===== src/rtl/pfw_pkg.sv =====
// pfw_pkg: shared header codes, action modes, multicast OUI and FSM states for the DMAC forwarder
package pfw_pkg;
  localparam logic [1:0] HDR_HEAD = 2'b01;
  localparam logic [1:0] HDR_MID = 2'b11;
  localparam logic [1:0] HDR_TAIL = 2'b10;
  localparam logic [1:0] MODE_UC = 2'b00;
  localparam logic [1:0] MODE_BC = 2'b10;
  localparam logic [1:0] MODE_MC = 2'b11;
  localparam logic [23:0] MCAST_OUI = 24'h01005e;
  typedef enum logic [1:0] {IDLE, LOOK, FWD, DROP} state_t;
endpackage


===== src/rtl/pfw_cam.sv =====
// pfw_cam: DMAC table with config write port, parallel compare and lowest-index priority
//   clk, rst_n                    : clock, async active-low reset (clears every vld)
//   cfg_wr/addr/vld/mac/pmap      : entry write, takes effect at the next edge
//   key_mac                       : DMAC to look up
//   hit, pmap                     : lowest-index valid match and its egress bitmap
module pfw_cam #(
  parameter int NUM_ENTRY = 16,
  parameter int NUM_PORT = 6
) (
  input  logic clk,
  input  logic rst_n,
  input  logic cfg_wr,
  input  logic [$clog2(NUM_ENTRY > 1 ? NUM_ENTRY : 2)-1:0] cfg_addr,
  input  logic cfg_vld,
  input  logic [47:0] cfg_mac,
  input  logic [NUM_PORT-1:0] cfg_pmap,
  input  logic [47:0] key_mac,
  output logic hit,
  output logic [NUM_PORT-1:0] pmap
);
  logic [NUM_ENTRY-1:0] vld;
  logic [47:0] mac [NUM_ENTRY];
  logic [NUM_PORT-1:0] pm [NUM_ENTRY];
  logic we;
  assign we = cfg_wr && 32'(cfg_addr) < NUM_ENTRY;
  always_ff @(posedge clk or negedge rst_n)
    if (!rst_n) begin
      vld <= '0;
      for (int i = 0; i < NUM_ENTRY; i++) begin
        mac[i] <= '0;
        pm[i] <= '0;
      end
    end else if (we) begin
      vld[cfg_addr] <= cfg_vld;
      mac[cfg_addr] <= cfg_mac;
      pm[cfg_addr] <= cfg_pmap;
    end
  // Scan high to low so the lowest matching index is the one left standing.
  always_comb begin
    hit = 1'b0;
    pmap = '0;
    for (int i = NUM_ENTRY - 1; i >= 0; i--)
      if (vld[i] && mac[i] == key_mac) begin
        hit = 1'b1;
        pmap = pm[i];
      end
  end
endmodule


===== src/rtl/pfw_tbl.sv =====
// pfw_tbl: per-packet DMAC forward/drop decision with 2-cycle pass-through and counters
//   in_data/_wr, in_valid/_wr, in_pkttype, in_key : packet stream, key/type sampled with head
//   in_reg_tap                                    : discard packets from TAP_PORT
//   cfg_*                                         : DMAC table write port
//   out_data/_wr, out_valid/_wr                   : stream delayed by 2 cycles
//   out_action/_wr                                : {mode, pkttype, pmap} with the head word
//   fwd_cnt, drop_cnt                             : wrapping statistics
//   PFW_FLOOD_ON_MISS_EN: flood (broadcast pmap) on a table miss instead of dropping
module pfw_tbl
  import pfw_pkg::*;
#(
  parameter int NUM_ENTRY = 16,
  parameter int NUM_PORT = 6,
  parameter int TAP_PORT = 3,
  parameter int CNT_W = 32
) (
  input  logic clk,
  input  logic rst_n,
  input  logic [133:0] in_data,
  input  logic in_data_wr,
  input  logic in_valid,
  input  logic in_valid_wr,
  input  logic [2:0] in_pkttype,
  input  logic [53:0] in_key,
  input  logic in_reg_tap,
  input  logic cfg_wr,
  input  logic [$clog2(NUM_ENTRY > 1 ? NUM_ENTRY : 2)-1:0] cfg_addr,
  input  logic cfg_vld,
  input  logic [47:0] cfg_mac,
  input  logic [NUM_PORT-1:0] cfg_pmap,
  output logic [133:0] out_data,
  output logic out_data_wr,
  output logic out_valid,
  output logic out_valid_wr,
  output logic [4+NUM_PORT:0] out_action,
  output logic out_action_wr,
  output logic [CNT_W-1:0] fwd_cnt,
  output logic [CNT_W-1:0] drop_cnt
);
  state_t st, nxt;
  logic [133:0] s0;
  logic s0_vld;
  logic [53:0] key;
  logic [2:0] ptype;
  logic hit, bc, mc, tap, fwd, in_head, in_tail, s0_tail, emit, head_emit;
  logic [NUM_PORT-1:0] hit_pmap, bc_pmap, pmap;
  logic [1:0] mode;
  logic unused_valid;
  assign unused_valid = in_valid ^ in_valid_wr;
  pfw_cam #(.NUM_ENTRY(NUM_ENTRY), .NUM_PORT(NUM_PORT)) u_cam (
    .clk(clk), .rst_n(rst_n), .cfg_wr(cfg_wr), .cfg_addr(cfg_addr), .cfg_vld(cfg_vld),
    .cfg_mac(cfg_mac), .cfg_pmap(cfg_pmap), .key_mac(key[47:0]), .hit(hit), .pmap(hit_pmap)
  );
  always_comb begin
    in_head = in_data_wr && in_data[133:132] == HDR_HEAD;
    in_tail = in_data_wr && in_data[133:132] == HDR_TAIL;
    s0_tail = s0_vld && s0[133:132] == HDR_TAIL;
    tap = in_reg_tap && key[53:48] == 6'(TAP_PORT);
    bc = &key[47:0];
    mc = key[47:24] == MCAST_OUI;
    // An ingress index past the port range shifts out entirely, leaving all ones.
    bc_pmap = ~(NUM_PORT'(1) << key[53:48]);
`ifdef PFW_FLOOD_ON_MISS_EN
    fwd = !tap;
`else
    fwd = !tap && (bc || hit);
`endif
    mode = (bc || !hit) ? MODE_BC : mc ? MODE_MC : MODE_UC;
    pmap = (bc || !hit) ? bc_pmap : hit_pmap;
    head_emit = st == LOOK && fwd;
    emit = head_emit || (st == FWD && s0_vld);
  end
  // Leaving FWD while the tail sits in s0 lets a head arriving now start LOOK with no bubble.
  always_comb begin
    nxt = st;
    unique case (st)
      IDLE: nxt = in_head ? LOOK : IDLE;
      LOOK: nxt = fwd ? FWD : in_tail ? IDLE : DROP;
      FWD:  nxt = s0_tail ? (in_head ? LOOK : IDLE) : FWD;
      DROP: nxt = in_tail ? IDLE : DROP;
    endcase
  end
  always_ff @(posedge clk or negedge rst_n)
    if (!rst_n) st <= IDLE;
    else st <= nxt;
  always_ff @(posedge clk or negedge rst_n)
    if (!rst_n) begin
      s0 <= '0;
      s0_vld <= 1'b0;
      key <= '0;
      ptype <= '0;
      out_data <= '0;
      out_data_wr <= 1'b0;
      out_valid <= 1'b0;
      out_valid_wr <= 1'b0;
      out_action <= '0;
      out_action_wr <= 1'b0;
      fwd_cnt <= '0;
      drop_cnt <= '0;
    end else begin
      s0 <= in_data;
      s0_vld <= in_data_wr && (nxt == LOOK || nxt == FWD);
      if (nxt == LOOK) begin
        key <= in_key;
        ptype <= in_pkttype;
      end
      out_data <= emit ? s0 : '0;
      out_data_wr <= emit;
      out_valid <= emit && s0_tail;
      out_valid_wr <= emit && s0_tail;
      out_action <= head_emit ? {mode, ptype, pmap} : '0;
      out_action_wr <= head_emit;
      fwd_cnt <= fwd_cnt + CNT_W'(head_emit);
      drop_cnt <= drop_cnt + CNT_W'(st == LOOK && !fwd);
    end
endmodule


===== config.mk =====
export PLATFORM = ihp-sg13g2
export DESIGN_NAME = pfw_tbl
export DESIGN_NICKNAME = d
export VERILOG_FILES = /design/src/rtl/pfw_pkg.sv /design/src/rtl/pfw_cam.sv /design/src/rtl/pfw_tbl.sv
export SDC_FILE = /design/constraint.sdc
export NUM_CORES = 2
export LEC_CHECK = 0
export BUFFER_PORTS_ARGS = -buffer_cell sg13g2_buf_1
export CORE_ASPECT_RATIO = 1.4
export CORE_MARGIN = 20
export CORE_UTILIZATION = 64
export DETAILED_ROUTE_END_ITERATION = 10
export PLACE_DENSITY = 0.88
export SYNTH_ARGS = -nofsm -noshare
export SYNTH_HDL_FRONTEND = slang
export SYNTH_HIERARCHICAL = 1
export SYNTH_SLANG_ARGS = --single-unit

===== constraint.sdc =====
create_clock -name clk -period 4.8 [get_ports clk]
set_input_delay 0.72 -clock clk [delete_from_list [all_inputs] [get_ports clk]]
set_output_delay 0.72 -clock clk [all_outputs]
set_load 0.01 [all_outputs]

======== Word level (Yosys, flattened, before mapping) ========
Cells that the tools add are included.
operators by class
  add/subtract/negate cells ............... 2
  magnitude comparators ................... 4
  eq/ne operators ......................... 26
  shift-type cells ........................ 1
  multiplexer cells ....................... 51
  bitwise logic cells ..................... 2
  reduce and logical (&&, ||, !) cells .... 37
operators with widths
  operator              count
  $bwmux 768            1
  $eq 48x48->1          16
  $demux 48 s4          1
  $mux 134              1
  $mux 6                18
  $bwmux 96             1
  $add 32x1->32         2
  $mux 48               1
  $reduce_and 48->1     1
  $logic_and 1x1->1     28
  $demux 6 s4           1
  $eq 24x17->1 const B  1
  $mux 1                18
  $bwmux 16             1
  $mux 11               1
  $eq 2x2->1 const B    5
  $mux 2                5
  $pmux 2 s4            1
  $eq 2x1->1 const B    3
  $eq 6x2->1 const B    1
  $not 6->6             1
  $shl 1x6->6 const A   1
  $ge 5x5->1 const B    1
  $lt 4x5->1 const B    1
  other kinds (7)       12
word-level totals
  flip-flop bits (word level) ............. 1286
  input bits .............................. 257
  output and inout bits ................... 213

======== Depth between registers and ports, before layout ========
  depth after elaboration ................. 25
  mapped depth ............................ 24
  mapped depth without buffers ............ 15

======== Hierarchy ========
Netlist, hierarchy kept.
modules (own cells, without submodules)
  module   instances  cells each  area each (um^2)
  pfw_cam  1          3639        80936.7
  pfw_tbl  1          879         25588.4

======== Worst setup path after synthesis ========
OpenSTA, ideal clock, no wires.
  path kind ............................... register -> register
  start ................................... register key[32]
  end ..................................... register out_data[100]
  setup time .............................. 116 ps
  arrival time ............................ 2303 ps
  required time ........................... 4684 ps
  slack ................................... 2381 ps
  cell stages (with the launch flop) ...... 25
  path buffers ............................ 9
  clock period less this slack ............ 2419 ps
  cells stage by stage .................... dfrbpq_1 buf_16 buf_16 xor2_1 nor4_1 nand4_1 nor4_2 nand4_1 nor3_2 buf_4 or2_1 buf_1 nor3_1 nand3_1 inv_1 a22oi_1 buf_2 nand2_2 buf_8 inv_16 a21o_2 buf_16 buf_16 buf_16 and2_1
on the way
  word-level cells in the longest chain between the ends .. 23
  elaborated cells on any way between the ends .. 54
  classes of those cells .................. eq/ne (16); mux (17); reduce/logical (21)
ends and longest elaborated chain
  what                    RTL line        source
  start, declared         pfw_tbl.sv:43   logic [53:0] key;
  start signal, assigned  pfw_tbl.sv:104  key <= in_key;
  $eq 48x48->1            pfw_cam.sv:43   if (vld[i] && mac[i] == key_mac) begin
  $logic_and 1x1->1       pfw_cam.sv:43
  $mux 1 (15 in a row)    pfw_cam.sv:43
  $mux 1 (*)              pfw_cam.sv:43
  net hit                 pfw_tbl.sv:45   logic hit, bc, mc, tap, fwd, in_head, in_tail, s0_tail, emit, head_emit;
  $logic_or 1x1->1 (*)    pfw_tbl.sv:66   fwd = !tap && (bc || hit);
  $logic_and 1x1->1 (*)   pfw_tbl.sv:66
  $logic_and 1x1->1 (*)   pfw_tbl.sv:70   head_emit = st == LOOK && fwd;
  $logic_or 1x1->1 (*)    pfw_tbl.sv:71   emit = head_emit || (st == FWD && s0_vld);
  $mux 134 (*)            pfw_tbl.sv:107  out_data <= emit ? s0 : '0;
  end signal, assigned    pfw_tbl.sv:107
  end, declared           pfw_tbl.sv:31   output logic [133:0] out_data,
Mark *: on every way through the listed nets, which the timed path passes. The rest lies on a longest branch.
A chain may end at the register's enable or synchronous reset.

======== Worst setup path in the final report ========
  start ................................... register key[23]
  end ..................................... register out_data[18]
The elaborated chain is that of the path after synthesis.

==> reports/metrics.yaml <==
num_tap_cells: 0
clkSinkCount: 1286
slew_limit_headroom_pct: 47.8
grt_overflow: 0
worst_pin_slew_ns: 1.31
maxSlewViolCount: 0
metal2Wirelength_um: 130000
layout.core_utilization_pct: 72.6
reg2reg_depth: 18
grt_first_pass_wirelength_um: 400000
clkLatencyLatePin_ns: 0.43
drt_first_iter_violations: 5027
synth.yosys.warnings: 4
post_synth_main_area_contributors: "sg13g2_dfrbpq_1 59%, sg13g2_mux2_1 15%, sg13g2_xor2_1 4.9%, sg13g2_xnor2_1 4.5%, sg13g2_buf_16 1.7%"
timing.max_cap.violations: 0
clock-root-buffer: "sg13g2_buf_16"
synth_top_flop_cell: "sg13g2_dfrbpq_1"
cts.repair.resized: 0
worst_hold_path.endpoint: "out_data[119]"
postSynthAreaPerCell_sq_um: 23.6
min_period_over_period_pct: 85.7
criticalPathCategory: "reg -> reg"
syn-cell-area_sq_um: 107000
setup-violations-final: 0
cp_data_required_time_ns: 5.08
post-cts-setup-buffer-count: 0
route.final.wire_length_um: 292000
std_cell_rows: 126
final.setup.tns_ns: 0
yosys.cell_count.top_type: "sg13g2_dfrbpq_1"
tritoncts: "done"
pin_count_of_the_biggest_net_entering_global_routing: 17
fin_hold_ws_ns: 0.251
synthesis.nets: 4775
run_status: "complete, but fails checks"
core_area_sq_um: 164000
synth_seq_cells: 1286
period_needed_ns: 4.11
cts_buffer_depth: 4
crit_chain: "buf_1, inv_1, a221oi_1, and4_1, nand4_1, nor4_1, or2_1, nor4_1, nand3_1, inv_1, a22oi_1, nand2_2, inv_16, a21o_2, buf_16, buf_8, buf_1, and2_1"
post_synth_num_cell_types: 41
routed_wl_metal4_um: 46100
drcViolationCount: 0
final_cell_count_no_fill: 5487
grt_pass1_vias: 41192
detailedPlacementHpwl_um: 211000
setup_repair_after_global_routing_missed_its_margin: "no"
htree_levels: 5
num-nets-final: 5743
netlist.top_cell.by_area: "sg13g2_dfrbpq_1"
vdd_drop_max_mv: 4.03
synth_top_cells_by_count: "1,286 x sg13g2_dfrbpq_1, 863 x sg13g2_mux2_1, 360 x sg13g2_xor2_1"
cp-start-kind: "register"
timing.reg2reg.setup_slack_ns: 0.69
drt.antenna.violating_nets: 0
avgViaCountPerCell: 8.05
reg2reg_capture_point: "out_data[18]"
hp-class: "reg -> reg"
ctsHoldBuffers: 0
dr.pass1.iters: 5
fmaxAchievable_ghz: 0.243
cts_buffers: 210
floorplan.die.height_um: 523
timing.critical_path.slowest_stage_cell: "sg13g2_dfrbpq_1"
final_layout_size_suffix_gt1_share_pct: 6.22
total_power_w: 0.0354
final.fill_count: 5725
area_grow_syn2layout_pct: 11.8
initial_core_util_pct: 64.9
worst_r2r_startpoint: "key[23]"
wl_metal3_um: 114000
worst_hold_path_startpoint: "s0[119]"
route.vias.total: 44184
synthesis.instances: 4518
critical_path.max_fanout: 8
cellLeakagePower_nw: 3910
drv_fanout: 1
timing.hold.worst_path_depth: 1
place.gp.congestion: 0.618
antenna_violations_before_repair: 1
io_pins: 470
die_x_um: 385
dpl.cell_count: 5274
synth.top_cell.area_share_pct: 59.1
die_area_sq_um: 201000
setup.worst_path.end_class: "register"
route.detailed.wl_per_inst_um: 53.1
worst_clock_skew_ns: 0.0218
worst_path_largest_cell_delay_ns: 0.54
failed_checks: "max-fanout violations"
cts.clk_slew.worst_paths_ns: 0.03
critPathArrivalTime_ns: 4.39
placement.io_buffers: 467
sequential_element_share_of_the_synthesized_area_pct: 59.1
grt.total_usage_pct: 18.2
timing_hold_violations_final: 0
powerDensity_nw_per_um2: 297
worst max-delay path: cells and delay by family, from the launching register on:
family | cells | cell delay (ns)
compound gates | 3 | 0.47
buf+inv | 7 | 1.02
flops | 1 | 0.54
simple gates | 8 | 1.92
registers in the layout, summed over array words and instances, names as in the netlist, 16 cells and up:
name       flops
u_cam/mac    768
out_data     134
s0           134
u_cam/pm      96
key           54
drop_cnt      32
fwd_cnt       32
u_cam/vld     16
stage by stage:
step / worst slack (ns) / area, sq um
floorplan: 2.38 / 107000
global placement: 1.01 / 110000
detailed placement: 0.939 / 110000
CTS: 0.688 / 119000
global route: 0.358 / 119000
finish: 0.687 / 119000
worst max path at each step:
stage | from | endpoint | cells past startpoint
after floorplan | key[32] | out_data[100] | 24
after global placement | key[23] | out_data[115] | 18
after detailed placement | key[23] | out_data[18] | 18
after CTS | key[23] | out_data[18] | 18
after global routing | key[23] | out_data[18] | 18
final | key[23] | out_data[18] | 18
cell type report:
type | count | area (sq um) | area share [%]
Multi-Input combinational cell | 2667 | 36800 | 30.9
Antenna cell | 1 | 5.44 | 0.00457
Sequential cell | 1286 | 63000 | 52.9
Inverter | 182 | 1060 | 0.888
Timing Repair Buffer | 1139 | 8680 | 7.29
Clock buffer | 211 | 9570 | 8.03
Clock inverter | 1 | 7.26 | 0.00609
cell families after synthesis:
kind of cell              synth area share, %
AOI/OAI and AO/OA                        2.98
and+or+nand+nor                          7.51
muxes                                    14.7
xor gates and xnor gates                 9.36
buffers and inverters                    6.31
DFF                                      59.1
placed cells by master (no fill, tap or decap), types with 134 or more instances in the layout:
master,count
sg13g2_and2_1,159
sg13g2_dfrbpq_1,1286
sg13g2_xor2_1,360
sg13g2_mux2_1,863
sg13g2_buf_16,212
sg13g2_nand4_1,143
sg13g2_xnor2_1,327
sg13g2_inv_1,170
sg13g2_buf_1,1070
sg13g2_o21ai_1,134
power by group:
group	switching, W	internal [W]
combinational	0.00398	0.00288
sequential	0.00157	0.0172
clock	0.00330	0.00640
routing by layer:
layer | GRT usage (%) | share of wire [%] | up-vias
Metal5 | 0.0522 | 0.36 | -
Metal4 | 5.97 | 16 | 136
Metal3 | 25.0 | 39 | 3800
Metal2 | 44.4 | 45 | 21777
Metal1 | - | - | 18471
(Power assumes the default switching activity.)
